==> config.mk <==
export PLATFORM = asap7
export DESIGN_NAME = apb_protocol
export DESIGN_NICKNAME = d
export VERILOG_FILES = /design/src/rtl/apb_pkg.sv /design/src/rtl/apb_mem_slave.sv /design/src/rtl/apb_protocol.sv
export SDC_FILE = /design/constraint.sdc
export NUM_CORES = 1
export LEC_CHECK = 0
export ABC_AREA = 0
export BUFFER_PORTS_ARGS = -buffer_cell BUFx4_ASAP7_75t_R
export CORE_UTILIZATION = 55
export CORNER = TC
export DETAILED_ROUTE_END_ITERATION = 8
export PLACE_DENSITY = 0.74
export SLEW_MARGIN = 10
export SYNTH_ARGS = -nofsm -noshare
export SYNTH_HDL_FRONTEND = slang
export SYNTH_HIERARCHICAL = 1
export SYNTH_MINIMUM_KEEP_SIZE = 0
export SYNTH_SLANG_ARGS = --single-unit
==> constraint.sdc <==
# times in ps, capacitances in fF
create_clock -name P_clk -period 800 [get_ports P_clk]
set_input_delay 160 -clock P_clk [delete_from_list [all_inputs] [get_ports P_clk]]
set_output_delay 160 -clock P_clk [all_outputs]
set_load 1 [all_outputs]
==> src/rtl/apb_pkg.sv <==
// Shared definitions for the APB master/slave subsystem: FSM state encoding
// and default bus widths.
package apb_pkg;

  typedef enum logic [1:0] {
    IDLE   = 2'b00,
    SETUP  = 2'b01,
    ACCESS = 2'b10
  } apb_state_e;

  localparam int unsigned ADDR_WIDTH_DEF = 4;
  localparam int unsigned DATA_WIDTH_DEF = 8;
  localparam int unsigned WAIT_CNT_W     = 4;

endpackage

==> src/rtl/apb_mem_slave.sv <==
// APB register-file slave: word memory plus a wait counter that holds off
// P_ready for WAIT_STATES extra ACCESS cycles.
module apb_mem_slave
  import apb_pkg::*;
#(
  parameter int unsigned ADDR_width  = ADDR_WIDTH_DEF,
  parameter int unsigned DATA_width  = DATA_WIDTH_DEF,
  parameter int unsigned WAIT_STATES = 0
) (
  input  logic                  P_clk,
  input  logic                  P_reset_n,
  input  logic                  P_sel,
  input  logic                  P_enable,
  input  logic                  P_write,
  input  logic [ADDR_width-1:0] P_addr,
  input  logic [DATA_width-1:0] P_wdata,
  output logic [DATA_width-1:0] P_rdata,
  output logic                  P_ready
);

  localparam int unsigned DEPTH = 2 ** ADDR_width;
  localparam logic [WAIT_CNT_W-1:0] WAIT_LIMIT = WAIT_CNT_W'(WAIT_STATES);

  logic [DATA_width-1:0] mem_q [DEPTH];
  logic [WAIT_CNT_W-1:0] wait_cnt_q, wait_cnt_d;
  logic                  access;

  assign access  = P_sel & P_enable;
  assign P_ready = access && (wait_cnt_q == WAIT_LIMIT);
  assign P_rdata = mem_q[P_addr];

  // NOTE: every variable written here gets a default first, so no latch is inferred.
  always_comb begin
    wait_cnt_d = wait_cnt_q;
    if (access) begin
      wait_cnt_d = P_ready ? '0 : wait_cnt_q + WAIT_CNT_W'(1);
    end
  end

  // NOTE: sequential state uses non-blocking assignments only.
  always_ff @(posedge P_clk or negedge P_reset_n) begin
    if (!P_reset_n) wait_cnt_q <= '0;
    else            wait_cnt_q <= wait_cnt_d;
  end

  // NOTE: the memory is reset because unwritten words must read back as zero.
  always_ff @(posedge P_clk or negedge P_reset_n) begin
    if (!P_reset_n) begin
      for (int i = 0; i < DEPTH; i++) mem_q[i] <= '0;
    end else if (P_ready && P_write) begin
      mem_q[P_addr] <= P_wdata;
    end
  end

endmodule

==> src/rtl/apb_protocol.sv <==
// APB subsystem top: request latch and master FSM driving the internal
// memory slave, one transfer per request with back-to-back chaining.
module apb_protocol
  import apb_pkg::*;
#(
  parameter int unsigned ADDR_width  = ADDR_WIDTH_DEF,
  parameter int unsigned DATA_width  = DATA_WIDTH_DEF,
  parameter int unsigned WAIT_STATES = 0
) (
  input  logic                  P_clk,
  input  logic                  P_reset_n,
  input  logic                  start_transfer,
  input  logic                  rw,
  input  logic [ADDR_width-1:0] addr,
  input  logic [DATA_width-1:0] wdata,
  output logic [DATA_width-1:0] rdata,
  output logic                  busy,
  output logic                  valid,
  output logic                  P_sel,
  output logic                  P_enable,
  output logic                  P_ready
);

  apb_state_e            state_q, state_d;
  logic                  rw_q;
  logic [ADDR_width-1:0] addr_q;
  logic [DATA_width-1:0] wdata_q;
  logic [DATA_width-1:0] rdata_q;
  logic                  valid_q, sel_q, enable_q;
  logic                  take_req, complete;
  logic [DATA_width-1:0] slave_rdata;

  always_comb begin
    state_d  = state_q;
    take_req = 1'b0;
    complete = 1'b0;
    unique case (state_q)
      IDLE: begin
        if (start_transfer) begin
          take_req = 1'b1;
          state_d  = SETUP;
        end
      end
      SETUP:   state_d = ACCESS;
      ACCESS: begin
        if (P_ready) begin
          complete = 1'b1;
          // A new request at the completion edge chains without an IDLE cycle.
          if (start_transfer) begin
            take_req = 1'b1;
            state_d  = SETUP;
          end else begin
            state_d  = IDLE;
          end
        end
      end
      default: state_d = IDLE;
    endcase
  end

  always_ff @(posedge P_clk or negedge P_reset_n) begin
    if (!P_reset_n) begin
      state_q  <= IDLE;
      sel_q    <= 1'b0;
      enable_q <= 1'b0;
      rw_q     <= 1'b0;
      addr_q   <= '0;
      wdata_q  <= '0;
      rdata_q  <= '0;
      valid_q  <= 1'b0;
    end else begin
      state_q  <= state_d;
      sel_q    <= (state_d != IDLE);
      enable_q <= (state_d == ACCESS);
      valid_q  <= complete && !rw_q;
      if (take_req) begin
        rw_q    <= rw;
        addr_q  <= addr;
        wdata_q <= wdata;
      end
      if (complete && !rw_q) rdata_q <= slave_rdata;
    end
  end

  assign P_sel    = sel_q;
  assign P_enable = enable_q;
  assign busy     = (state_q != IDLE);
  assign valid    = valid_q;
  assign rdata    = rdata_q;

  apb_mem_slave #(
    .ADDR_width (ADDR_width),
    .DATA_width (DATA_width),
    .WAIT_STATES(WAIT_STATES)
  ) u_slave (
    .P_clk    (P_clk),
    .P_reset_n(P_reset_n),
    .P_sel    (sel_q),
    .P_enable (enable_q),
    .P_write  (rw_q),
    .P_addr   (addr_q),
    .P_wdata  (wdata_q),
    .P_rdata  (slave_rdata),
    .P_ready  (P_ready)
  );

endmodule

Yosys cells after proc, flatten, opt, wreduce, memory -nomap -nowiden
Cells that the tools add are included.
{ "classes": {"add_sub_neg": 1, "magnitude_cmp": 2, "n_eq_ne": 3, "mux": 16, "n_bitwise": 2, "reduce_logical": 9} }
{ "ops": {"columns": ["op", "count"], "rows": [
  ["$bwmux W128", 1],
  ["$bmux W8 S4", 1],
  ["$demux W8 S4", 1],
  ["$mux W8", 3],
  ["$pmux W2 S3", 1],
  ["$ge A5 B5 Y1 const B", 1],
  ["$lt A5 B1 Y1 const B", 1],
  ["$mux W1", 5],
  ["$not A4 Y5", 1],
  ["$add A4 B1 Y4 const B", 1],
  ["$eq A2 B2 Y1 const B", 2],
  ["$logic_and A1 B1 Y1", 4],
  ["$logic_not A4 Y1", 1],
  ["$mux W2", 2],
  ["$mux W4", 1],
  ["$reduce_bool A2 Y1", 2],
  ["$eq A2 B1 Y1 const B", 1],
  ["$logic_not A2 Y1", 1],
  ["$pmux W1 S2", 1],
  ["$and A1 B1 Y1", 1],
  ["$logic_not A1 Y1", 1]
]} }
{ "totals": {"regBits": 158, "input_bits": 16, "output_inout_bits": 13} }

Longest topological paths before layout
Gate-level depths: netlist of run 1.
{ "logic_depth": {"ltp_word": 6, "ltp_mapped": 11, "mapped_depth_nobuf": 8} }

Modules after synthesis
The synthesis of run 1 kept the hierarchy.
{ "by_module_without_submodules": {"columns": ["module", "n_inst", "cells_per_inst", "area_per_inst_um2", "seq_area_each_um2"], "rows": [
  ["apb_mem_slave", 1, 750, 105.909, 50.039],
  ["apb_protocol", 1, 113, 17.088, 9.477]
]} }

Least setup slack after synthesis of run 1
No wires, ideal clock.
{ "synth_timing": {"path_kind": "reg2out", "from": "register enable_q (netlist: P_enable)", "to": "output port P_ready", "arrival_ps": 171.8, "t_required_ps": 640.0, "slack_ps": 468.2, "stages_incl_launch_ff": 4, "path_buffers": 0, "cell_sequence": "DFFASRHQNx1 > INVx2 > AND2x2 > AND2x2"} }
{ "synth_via": {"elab_chain_len": 2} }
{ "synth_rtl": {"columns": ["item", "line_no", "rtl"], "rows": [
  ["start: declaration", "apb_protocol.sv:29", "logic valid_q, sel_q, enable_q;"],
  ["start signal: assignment", "apb_protocol.sv:74", "enable_q <= (state_d == ACCESS);"],
  ["$and A1 B1 Y1", "apb_mem_slave.sv:28", "assign access = P_sel & P_enable;"],
  ["$logic_and A1 B1 Y1", "apb_mem_slave.sv:29", "assign P_ready = access && (wait_cnt_q == WAIT_LIMIT);"],
  ["end: declaration", "apb_protocol.sv:21", "output logic P_ready"]
]} }
Every way passes these cells.

Worst setup path after layout of run 1
Same ends and word-level chain as after synthesis.

==> reports/results.ini, run 1 <==
[worst_setup_path]
path_delay_family=simple AND/OR/NAND/NOR gates
cp_max_fo=12
crit_slowest_cell=DFFASRHQNx1
endpoint_kind=primary output
cpPeakStageDelay_ps=83
worst_ep_required_time_ps=640
crit_top_cell=AND2x2
crit_path_start_kind=flip-flop
arrival_ps=328
crit_buf_inv=2
critical_path_class=flip-flop to primary output
path_depth=4
critical_path.cell_chain=INVx2, AND2x2, AND2x2, BUFx4
worst_r2r_path_depth=5

[sta]
max_freq_ghz=2.05
rsz0062_at_grt=false
holdWs_ps=65.5
hold_viol_final=0
setup_ws_ps=312
finalSetupTns_ps=0
setup-violations-final=0
worst_pin_slew_ps=276
min_period_ps=488
final_max_slew_viol_count=0
min_period_over_period_pct=61.0
finClkSkew_ps=7.13
slew_headroom_pct=13.8

[placement]
port-buffer-count=28
post-place-ws_ps=388
dp_hpwl_um=1650
place_congestion=0.571
place_area_um2=129

[drt]
drc=0
drt_wl_total_um=2620
vias=8417
ant_nets=0
viasPerCell=7.51
drt_iter0_drc=409
firstDrtPassIters=4
avgRoutedWirePerCell_um=2.33

[global_routing]
grtUsagem3_pct=21.3
grt_pass1_vias=7050
use_m2_pct=29.9
grt_usage_pct=11.2
overflow=0
top_usage_layer=M2
grt_max_degree=118
grt_pass1_wl_um=4010
grtUsagem4_pct=2.36

[clock_network]
insertion_delay_ps=86
holdBufCountCts=0
clock_sinks=157
cts_buffer_depth=2
postCtsSetupRepairBufs=0
h-tree-depth=4
cts-root-buf=BUFx4
cts_resized=0
numCtsBuffers=17
clk_pin_slew_ps=19
cts_tree=done

[run_status]
status=complete, no violations

[pwr]
pwr_density_cell_nw_per_um2=7680
vdd_drop_max_uv=3490
p_leak_nw=91.9

[floorplan]
die_w_um=17.0
rows=55
initial_core_util_pct=55.6
core_area_um2=221
die_area_um2=287
die_y_um=17.0
io_pins=29

[finish]
ff_latch_area_um2=59.5
syn_to_final_growth_pct=9.61
multi_input_area_um2=49.8
drive_gt1_share_pct=26.0
postLayoutCellArea_um2=135
antenna-diode-count=0
layout.nets=1014
fillCellCount=1167

[yosys]
netlist_area_um2=123
synth_area_leaders=DFFASRHQNx1, NAND2x1, AO21x2, OA211x2, AND3x1
synth_largest_area_cell=DFFASRHQNx1
synth-seq-area-share_pct=48.4
syn_avg_cell_area_um2=0.143
synth_cell_types=31
ys_warn_count=33
synth_top_cell_area_share_pct=48.4
yosys_register_bits=157
synthCells=863

[run]
drv_cap=0

[worst_hold_path]
min_path_type=flip-flop to flip-flop
whs_path_depth=1

==> stage by stage <==
step | cells | total power, mW | utilization [%]
2_1_floorplan | 1018 | 0.773 | -
3_3_place_gp | 1089 | 0.823 | 58.1
3_5_place_dp | 1089 | 0.825 | 58.1
4_1_cts | 1121 | 1.03 | 60.9
5_1_grt | 1121 | 1.07 | 60.9
6_report | 1121 | 1.04 | 60.9
==> layout by cell type, fill, tap and decap left out, types with 3 or more instances in the layout <==
| cell type | Yosys | final |
|---|---|---|
| AO21x1 | 57 | 57 |
| AOI21x1 | 19 | 19 |
| AND5x1 | 8 | 8 |
| AND3x1 | 84 | 84 |
| DFFASRHQNx1 | 157 | 157 |
| AO21x2 | 75 | 75 |
| OA211x2 | 65 | 65 |
| OA21x2 | 16 | 16 |
| NOR2x1 | 29 | 29 |
| AND4x1 | 5 | 5 |
| CKINVDCx5p33 | 0 | 4 |
| BUFx10 | 0 | 16 |
| INVx1 | 128 | 127 |
| OA33x2 | 16 | 16 |
| AND2x2 | 12 | 12 |
| BUFx4 | 0 | 29 |
| INVx3 | 1 | 5 |
| TIEHIx1 | 2 | 157 |
| NAND2x1 | 97 | 97 |
| BUFx3 | 14 | 3 |
| OR2x2 | 3 | 3 |
==> sequential cells by signal, indices dropped and copies added (netlist names) <==
| signal | flops |
|---|---|
| rw_q | 1 |
| valid | 1 |
| P_sel | 1 |
| u_slave/mem_q | 128 |
| wdata_q | 8 |
| P_enable | 1 |
| addr_q | 4 |
| u_slave/wait_cnt_q | 4 |
| rdata | 8 |
| state_q | 1 |
==> layer usage <==
metal,wire length [um],vias to the layer above
M6,0,0
M7,0,-
M3,1280,665
M5,24,0
M2,963,4725
M1,-,3006
M4,344,21
==> logic make-up (layout without fill, tap and decap cells) <==
kind of cell	Yosys count	in the layout	share of synthesized area, %
AND/OR/NAND/NOR	249	249	18.6
AO/OA/AOI/OAI	250	250	21.7
flip-flops	157	157	48.4
XOR/XNOR	2	2	0.261
other	2	157	0.0711
buffers and inverters	203	196	11.1
==> path summary, 6_finish.rpt <==
check | startpoint | endpoint | slack [ps]
setup / recovery | P_enable$_DFF_PN0_ | P_ready | 312
hold / removal | rdata[3]$_DFFE_PN0P_ | rdata[3]$_DFFE_PN0P_ | 65
setup reg to reg | P_enable$_DFF_PN0_ | u_slave/mem_q[16]$_DFFE_PN0P_ | 372
hold reg to reg | rdata[3]$_DFFE_PN0P_ | rdata[3]$_DFFE_PN0P_ | 65
max in group asynchronous | P_reset_n | state_q[0]$_DFF_PN0_ | 559
min in group asynchronous | P_reset_n | u_slave/mem_q[49]$_DFFE_PN0P_ | 87
==> synthesized netlist by cell type (all sizes together) <==
library cell  number
AND2              14
AOI21             19
DFFASRHQN        157
NAND3              1
AND3              84
BUF               72
OR3                2
OAI21              2
OR2                3
OA211             65
AND4               5
OA33              16
XOR2               2
NAND2             97
OR4                1
AO21             132
INV              131
NOR2              30
TIEHI              2
OR5                2
OA21              16
AND5              10
==> power breakdown <==
group          switching, mW  internal [mW]  leakage [nW]  total, mW
registers             0.0580          0.293          23.6      0.351
logic                  0.265          0.213          61.3      0.478
clock network          0.106          0.100          7.02      0.206
total                  0.429          0.607          91.9       1.04
==> final cells by class <==
type / instances / share of cell area (%)
flip-flops and latches: 157 / 44.1
clock inverters: 14 / 2.07
clock buffers: 18 / 2.55
inverters: 131 / 4.31
repair buffers: 33 / 2.53
well taps: 110 / 2.38
multi-input cells: 501 / 36.9
tie cells: 157 / 5.09
No activity file was read; power rests on OpenSTA's default activity.
==> run 2, diff against run 1 <==
==> constraint.sdc (replaced) <==
# times in ps, capacitances in fF
create_clock -name P_clk -period 510 [get_ports P_clk]
set_input_delay 102 -clock P_clk [delete_from_list [all_inputs] [get_ports P_clk]]
set_output_delay 102 -clock P_clk [all_outputs]
set_load 1 [all_outputs]
==> run 2 against run 1 <==
Worst hold slack worse by 34 ps. Clock power increased by 55%. Wire length down 3.9%. Register-to-register slack got worse by 290 ps. Power is 57% higher. Critical endpoint is now rdata[7]$_DFFE_PN0P_. Flip-flop and latch count unchanged. Via count hardly changed. Critical path type is now flip-flop to flip-flop. Design area grew 0.21%. Largest cell class unchanged. Final cell count grew 0.62%. Sequential power is 56% higher.
==> reports/results.ini, run 2 (same netlist as run 1, synthesis figures left out) <==
[worst_setup_path]
reg2reg_from=addr_q[0]$_DFFE_PN0P_
cp_max_fo=131  ; +119
r2r_setup_slack_ps=84  ; -288 ps
path_delay_family=compound AO/OA/AOI/OAI gates
crit_slowest_cell=OA211x2
critical_path_class=flip-flop to flip-flop
arrival_ps=503  ; +175 ps
endpoint_kind=flip-flop
crit_path_start_kind=flip-flop
critical_path.cell_chain=INVx3, BUFx10, OA211x2, OA33x2, AND2x2, INVx1, AND5x1, AOI21x1
worst_r2r_path_depth=8  ; +3
worst_ep_required_time_ps=587  ; -53 ps
cpPeakStageDelay_ps=82  ; -2 ps
crit_buf_inv=3  ; +1
reg2reg_to=rdata[7]$_DFFE_PN0P_

[drt]
drt_iter0_drc=366  ; -11%
viasPerCell=7.47  ; -0.57%
avgRoutedWirePerCell_um=2.23  ; -4.5%
drt_wl_total_um=2510  ; -3.9%
vias=8421  ; +0.048%
drc=0  ; unchanged
firstDrtPassIters=6  ; +2
ant_nets=0  ; unchanged

[sta]
worst_pin_slew_ps=282  ; +5.77 ps
min_period_ps=426
max_freq_ghz=2.35
finalSetupTns_ps=0  ; unchanged
setup-violations-final=0  ; unchanged
hold_viol_final=0  ; unchanged
final_max_slew_viol_count=0  ; unchanged
min_period_over_period_pct=83.5
slew_headroom_pct=12.0  ; -1.8 points
rsz0062_at_grt=false
finClkSkew_ps=6.56  ; -0.569 ps

[finish]
stdcell_count=1128  ; +0.62%
fillCellCount=1162  ; -0.43%
largest_reg_flops=128  ; unchanged
largest_register=u_slave/mem_q
syn_to_final_growth_pct=9.84
antenna-diode-count=0  ; unchanged
layout.nets=1022  ; +0.79%
drive_gt1_share_pct=26.5  ; +0.51 points
final_cell_mix=DFFASRHQNx1, TIEHIx1, INVx1

[floorplan]
core_area_um2=221  ; unchanged
rows=55  ; unchanged
initial_core_util_pct=55.6  ; unchanged
die_y_um=17.0  ; unchanged
die_w_um=17.0  ; unchanged
die_area_um2=287  ; unchanged
io_pins=29  ; unchanged

[pwr]
combPwrFrac_pct=46.6  ; +0.4 points
vdd_drop_max_uv=5130  ; +47%
p_total_mw=1.63  ; +57%
p_int_mw=0.966  ; +59%
power_frac_clock_pct=19.7  ; -0.2 points
p_leak_nw=94.1  ; +2.3%
switchingPower_mw=0.660  ; +54%
swShare_pct=40.6  ; -0.85 points
pwr-share-seq_pct=33.7  ; -0.2 points
pwr_density_cell_nw_per_um2=12000  ; +57%

[clock_network]
holdBufCountCts=0  ; unchanged
postCtsSetupRepairBufs=0  ; unchanged
cts_buffer_depth=2  ; unchanged
clk_pin_slew_ps=17  ; -2 ps
cts_tree=done
cts-root-buf=BUFx4
h-tree-depth=4  ; unchanged
insertion_delay_ps=85  ; about the same
cts_resized=0  ; unchanged
clock_sinks=157  ; unchanged
numCtsBuffers=17  ; unchanged

[placement]
dp_cells=1096  ; +0.64%
port-buffer-count=28  ; unchanged
dp_hpwl_um=1610  ; -2.5%
place_congestion=0.578  ; +1.4%

[global_routing]
grt_pass1_wl_um=3860  ; -3.9%
grt_pass1_vias=7095  ; +0.64%
grt_usage_pct=10.7  ; -0.52 points
overflow=0  ; unchanged
grt_max_degree=132  ; +12%

[worst_hold_path]
min_path_type=primary input to async pin

[run_status]
status=complete, no violations

[run]
drv_cap=0  ; unchanged

[run 2: changes by cell type in the layout (fill, tap and decap cells not counted)]
cell and delta:
INVx8 -1, CKINVDCx5p33 -4, BUFx2 -1, INVx3 -1, BUFx6f -2, INVx6 +1, INVx5 +1, BUFx10 +3
BUFx24 +1, BUFx3 +7, INVx4 +3
[run 2: worst max-delay path by stage]
stage	end	from	cells after the start	slack, ps
detailed placement	u_slave/mem_q[22]$_DFFE_PN0P_	P_enable$_DFF_PN0_	5	141
CTS	P_ready	P_enable$_DFF_PN0_	4	87
floorplan	rdata[3]$_DFFE_PN0P_	addr_q[0]$_DFFE_PN0P_	11	181
finish	rdata[7]$_DFFE_PN0P_	addr_q[0]$_DFFE_PN0P_	8	84
global route	P_ready	P_enable$_DFF_PN0_	4	76
global placement	u_slave/mem_q[79]$_DFFE_PN0P_	P_enable$_DFF_PN0_	6	146
[run 2: layout make-up]
class                      count  area, um^2  share of cell area (%)
timing repair buffer          41        4.58                    3.39
tie                          157        6.87                    5.08
clock buffer                  18        3.57                    2.64
tap                          110        3.21                    2.37
sequential                   157        59.5                    44.1
clock inverter                13        1.76                    1.31
multi-input combinational    501        49.8                    36.8
inverter                     131        5.82                    4.31
[run 2: worst reg2reg max path, stage by stage, from the launching register on]
cell	delay, ps
DFFASRHQNx1	70
INVx3	13
BUFx10	42
OA211x2	165
OA33x2	41
AND2x2	22
INVx1	10
AND5x1	44
AOI21x1	11
[run 2: metrics by stage]
stage | setup slack (ps) | hold slack (ps) | instance area [um^2] | utilization [%]
CTS | 87.3 | 35.5 | 135 | 60.8
global route | 76.0 | 29.7 | 135 | 61.0
global placement | 146 | 62.6 | 129 | 58.4
finish | 84.0 | 31.9 | 135 | 61.0
detailed placement | 141 | 59.9 | 129 | 58.4
floorplan | 181 | 56.2 | 130 | -
[run 2: power by group through the flow]
| stage | registers, mW | clock network [mW] | logic, mW |
|---|---|---|---|
| floorplan | 0.537 | 0 | 0.676 |
| global placement | 0.552 | 0 | 0.741 |
| detailed placement | 0.554 | 0 | 0.742 |
| CTS | 0.547 | 0.321 | 0.745 |
| global route | 0.553 | 0.333 | 0.790 |
| finish | 0.548 | 0.320 | 0.758 |
[run 2: metal layers]
metal  track usage, %  wire length, um
M4               2.78              335
M5               2.26               44
M3               20.9             1240
M7                  0                0
M2               26.9              894
M6                  0                0
==> run 3, diff against run 2 <==
==> constraint.sdc (replaced) <==
# times in ps, capacitances in fF
create_clock -name P_clk -period 420 [get_ports P_clk]
set_input_delay 84 -clock P_clk [delete_from_list [all_inputs] [get_ports P_clk]]
set_output_delay 84 -clock P_clk [all_outputs]
set_load 1 [all_outputs]
==> run 3 against run 2 <==
Setup slack got worse by 69 ps. Register-to-register slack got worse by 31 ps. Critical endpoint is now P_ready. Wire length decreased by 3.9%. Final cell count increased by 0.44%. Utilization increased by 0.32 points. Combinational power increased by 21%. Sequential share of layout area decreased by 0.23 points. Via count decreased by 1.1%. Critical path type is now flip-flop to primary output. First-iteration DRC count decreased by 27%.
==> reports/results.ini, run 3 (same netlist as run 1, synthesis figures left out) <==
[drt]
drt_wl_total_um=2420  ; -3.9%
viasPerCell=7.35  ; -1.6%
ant_nets=0  ; unchanged
avgRoutedWirePerCell_um=2.13  ; -4.3%
drc=0  ; unchanged
vias=8325  ; -1.1%
firstDrtPassIters=5  ; -1
drt_iter0_drc=266  ; -27%

[pwr]
p_int_mw=1.18  ; +22%
pwr_density_cell_nw_per_um2=14500  ; +21%
swShare_pct=40.2  ; -0.39 points
combPwrFrac_pct=46.4  ; -0.2 points
vdd_drop_max_uv=5160  ; +0.67%
pwr-share-seq_pct=33.6  ; about the same
p_leak_nw=94.6  ; +0.60%
power_frac_clock_pct=20.0  ; +0.3 points
switchingPower_mw=0.792  ; +20%

[worst_setup_path]
crit_buf_inv=2  ; -1
worst_ep_required_time_ps=336  ; -251 ps
critical_path_class=flip-flop to primary output
endpoint_kind=primary output
crit_path_start_kind=flip-flop
crit_slowest_cell=DFFASRHQNx1
arrival_ps=321  ; -182 ps
path_delay_family=simple AND/OR/NAND/NOR gates
cpPeakStageDelay_ps=81  ; about the same
cp_max_fo=12  ; -91%
crit_top_cell=AND2x2
critical_path.cell_chain=INVx2, AND2x2, AND2x2, BUFx4

[global_routing]
grt_pass1_wl_um=3800  ; -1.5%
grt_pass1_vias=7102  ; +0.099%
grt_max_degree=131  ; -0.76%
overflow=0  ; unchanged
grt_usage_pct=10.4  ; -0.33 points

[sta]
finalSetupTns_ps=0  ; unchanged
setup-violations-final=0  ; unchanged
rsz0062_at_grt=false
worst_pin_slew_ps=239  ; -42.8 ps
max_freq_ghz=2.47
final_max_slew_viol_count=0  ; unchanged
slew_headroom_pct=25.4  ; +13 points
finClkSkew_ps=6.58  ; +0.0251 ps
min_period_over_period_pct=96.4
hold_viol_final=0  ; unchanged
setup_ws_ps=15.3  ; -68.7 ps
min_period_ps=405

[clock_network]
postCtsSetupRepairBufs=0  ; unchanged
cts-root-buf=BUFx4
cts_resized=0  ; unchanged
cts_buffer_depth=2  ; unchanged
insertion_delay_ps=86  ; about the same
holdBufCountCts=0  ; unchanged
cts_tree=done
clk_pin_slew_ps=18  ; about the same
clock_sinks=157  ; unchanged
numCtsBuffers=17  ; unchanged
h-tree-depth=4  ; unchanged

[finish]
final_cell_mix=DFFASRHQNx1, TIEHIx1, INVx1
layout.nets=1027  ; +0.49%
largest_reg_flops=128  ; unchanged
stdcell_count=1133  ; +0.44%
antenna-diode-count=0  ; unchanged
largest_register=u_slave/mem_q
drive_gt1_share_pct=26.9  ; +0.36 points
syn_to_final_growth_pct=10.4

[floorplan]
core_area_um2=221  ; unchanged
die_area_um2=287  ; unchanged
initial_core_util_pct=55.6  ; unchanged
rows=55  ; unchanged
io_pins=29  ; unchanged
die_w_um=17.0  ; unchanged
die_y_um=17.0  ; unchanged

[run]
drv_cap=0  ; unchanged

[placement]
post-place-ws_ps=65.5  ; -75.4 ps
place_congestion=0.564  ; -2.5%
port-buffer-count=28  ; unchanged
dp_cells=1102  ; +0.55%
dp_hpwl_um=1560  ; -3.0%

[run_status]
status=complete, no violations

[worst_hold_path]
min_path_type=primary input to async pin

[run 3: path summary, 6_finish.rpt]
kind,from,end,slack (ps),cells after the start
setup / recovery,P_enable$_DFF_PN0_,P_ready,15,4
hold / removal,P_reset_n,u_slave/mem_q[50]$_DFFE_PN0P_,5,1
setup reg to reg,addr_q[0]$_DFFE_PN0P_,rdata[0]$_DFFE_PN0P_,53,9
hold reg to reg,rdata[0]$_DFFE_PN0P_,rdata[0]$_DFFE_PN0P_,62,1
max in group asynchronous,P_reset_n,u_slave/mem_q[110]$_DFFE_PN0P_,273,2
min in group P_clk,wdata[4],wdata_q[4]$_DFFE_PN0P_,24,2
[run 3: power by group through the flow]
stage | registers [mW] | logic (mW) | clock network (mW)
detailed placement | 0.670 | 0.902 | 0
finish | 0.663 | 0.916 | 0.393
global placement | 0.670 | 0.901 | 0
floorplan | 0.652 | 0.821 | 0
global route | 0.671 | 0.953 | 0.408
CTS | 0.663 | 0.908 | 0.395
[run 3: layout make-up]
class,count,area (um^2)
Fill cell,1155,85.5
Inverter,131,5.82
Tie cell,157,6.87
Clock inverter,12,2.07
Tap cell,110,3.21
Sequential cell,157,59.5
Multi-Input combinational cell,501,49.8
Clock buffer,19,3.78
Timing Repair Buffer,46,4.78
[run 3: worst register-to-register path, stage delays in order, from the launching register on]
cell         delay, ps
DFFASRHQNx1         72
INVx3               23
BUFx10              38
NAND2x1             59
OA211x2             42
OA33x2              38
AND2x2              23
INVx1                8
AND5x1              44
AOI21x1             12
[run 3: through the flow]
step	utilization (%)	power (mW)	cell area (um^2)	hold slack [ps]
after floorplan	-	1.47	130	56.2
after global placement	58.7	1.57	130	62.6
after detailed placement	58.7	1.57	130	61.4
after CTS	61.4	1.97	136	5.84
after global routing	61.4	2.03	136	2.23
final	61.4	1.97	136	4.89
[run 3: routing by layer]
| metal | up-vias | routed length, um | GRT usage [%] | share of wire, % |
|---|---|---|---|---|
| M1 | 3031 | - | - | - |
| M7 | - | 0 | 0 | 0 |
| M3 | 577 | 1200 | 20.4 | 50 |
| M6 | 0 | 0 | 0 | 0 |
| M2 | 4680 | 910 | 26.6 | 38 |
| M4 | 37 | 275 | 2.17 | 11 |
| M5 | 0 | 32 | 2.02 | 1.3 |
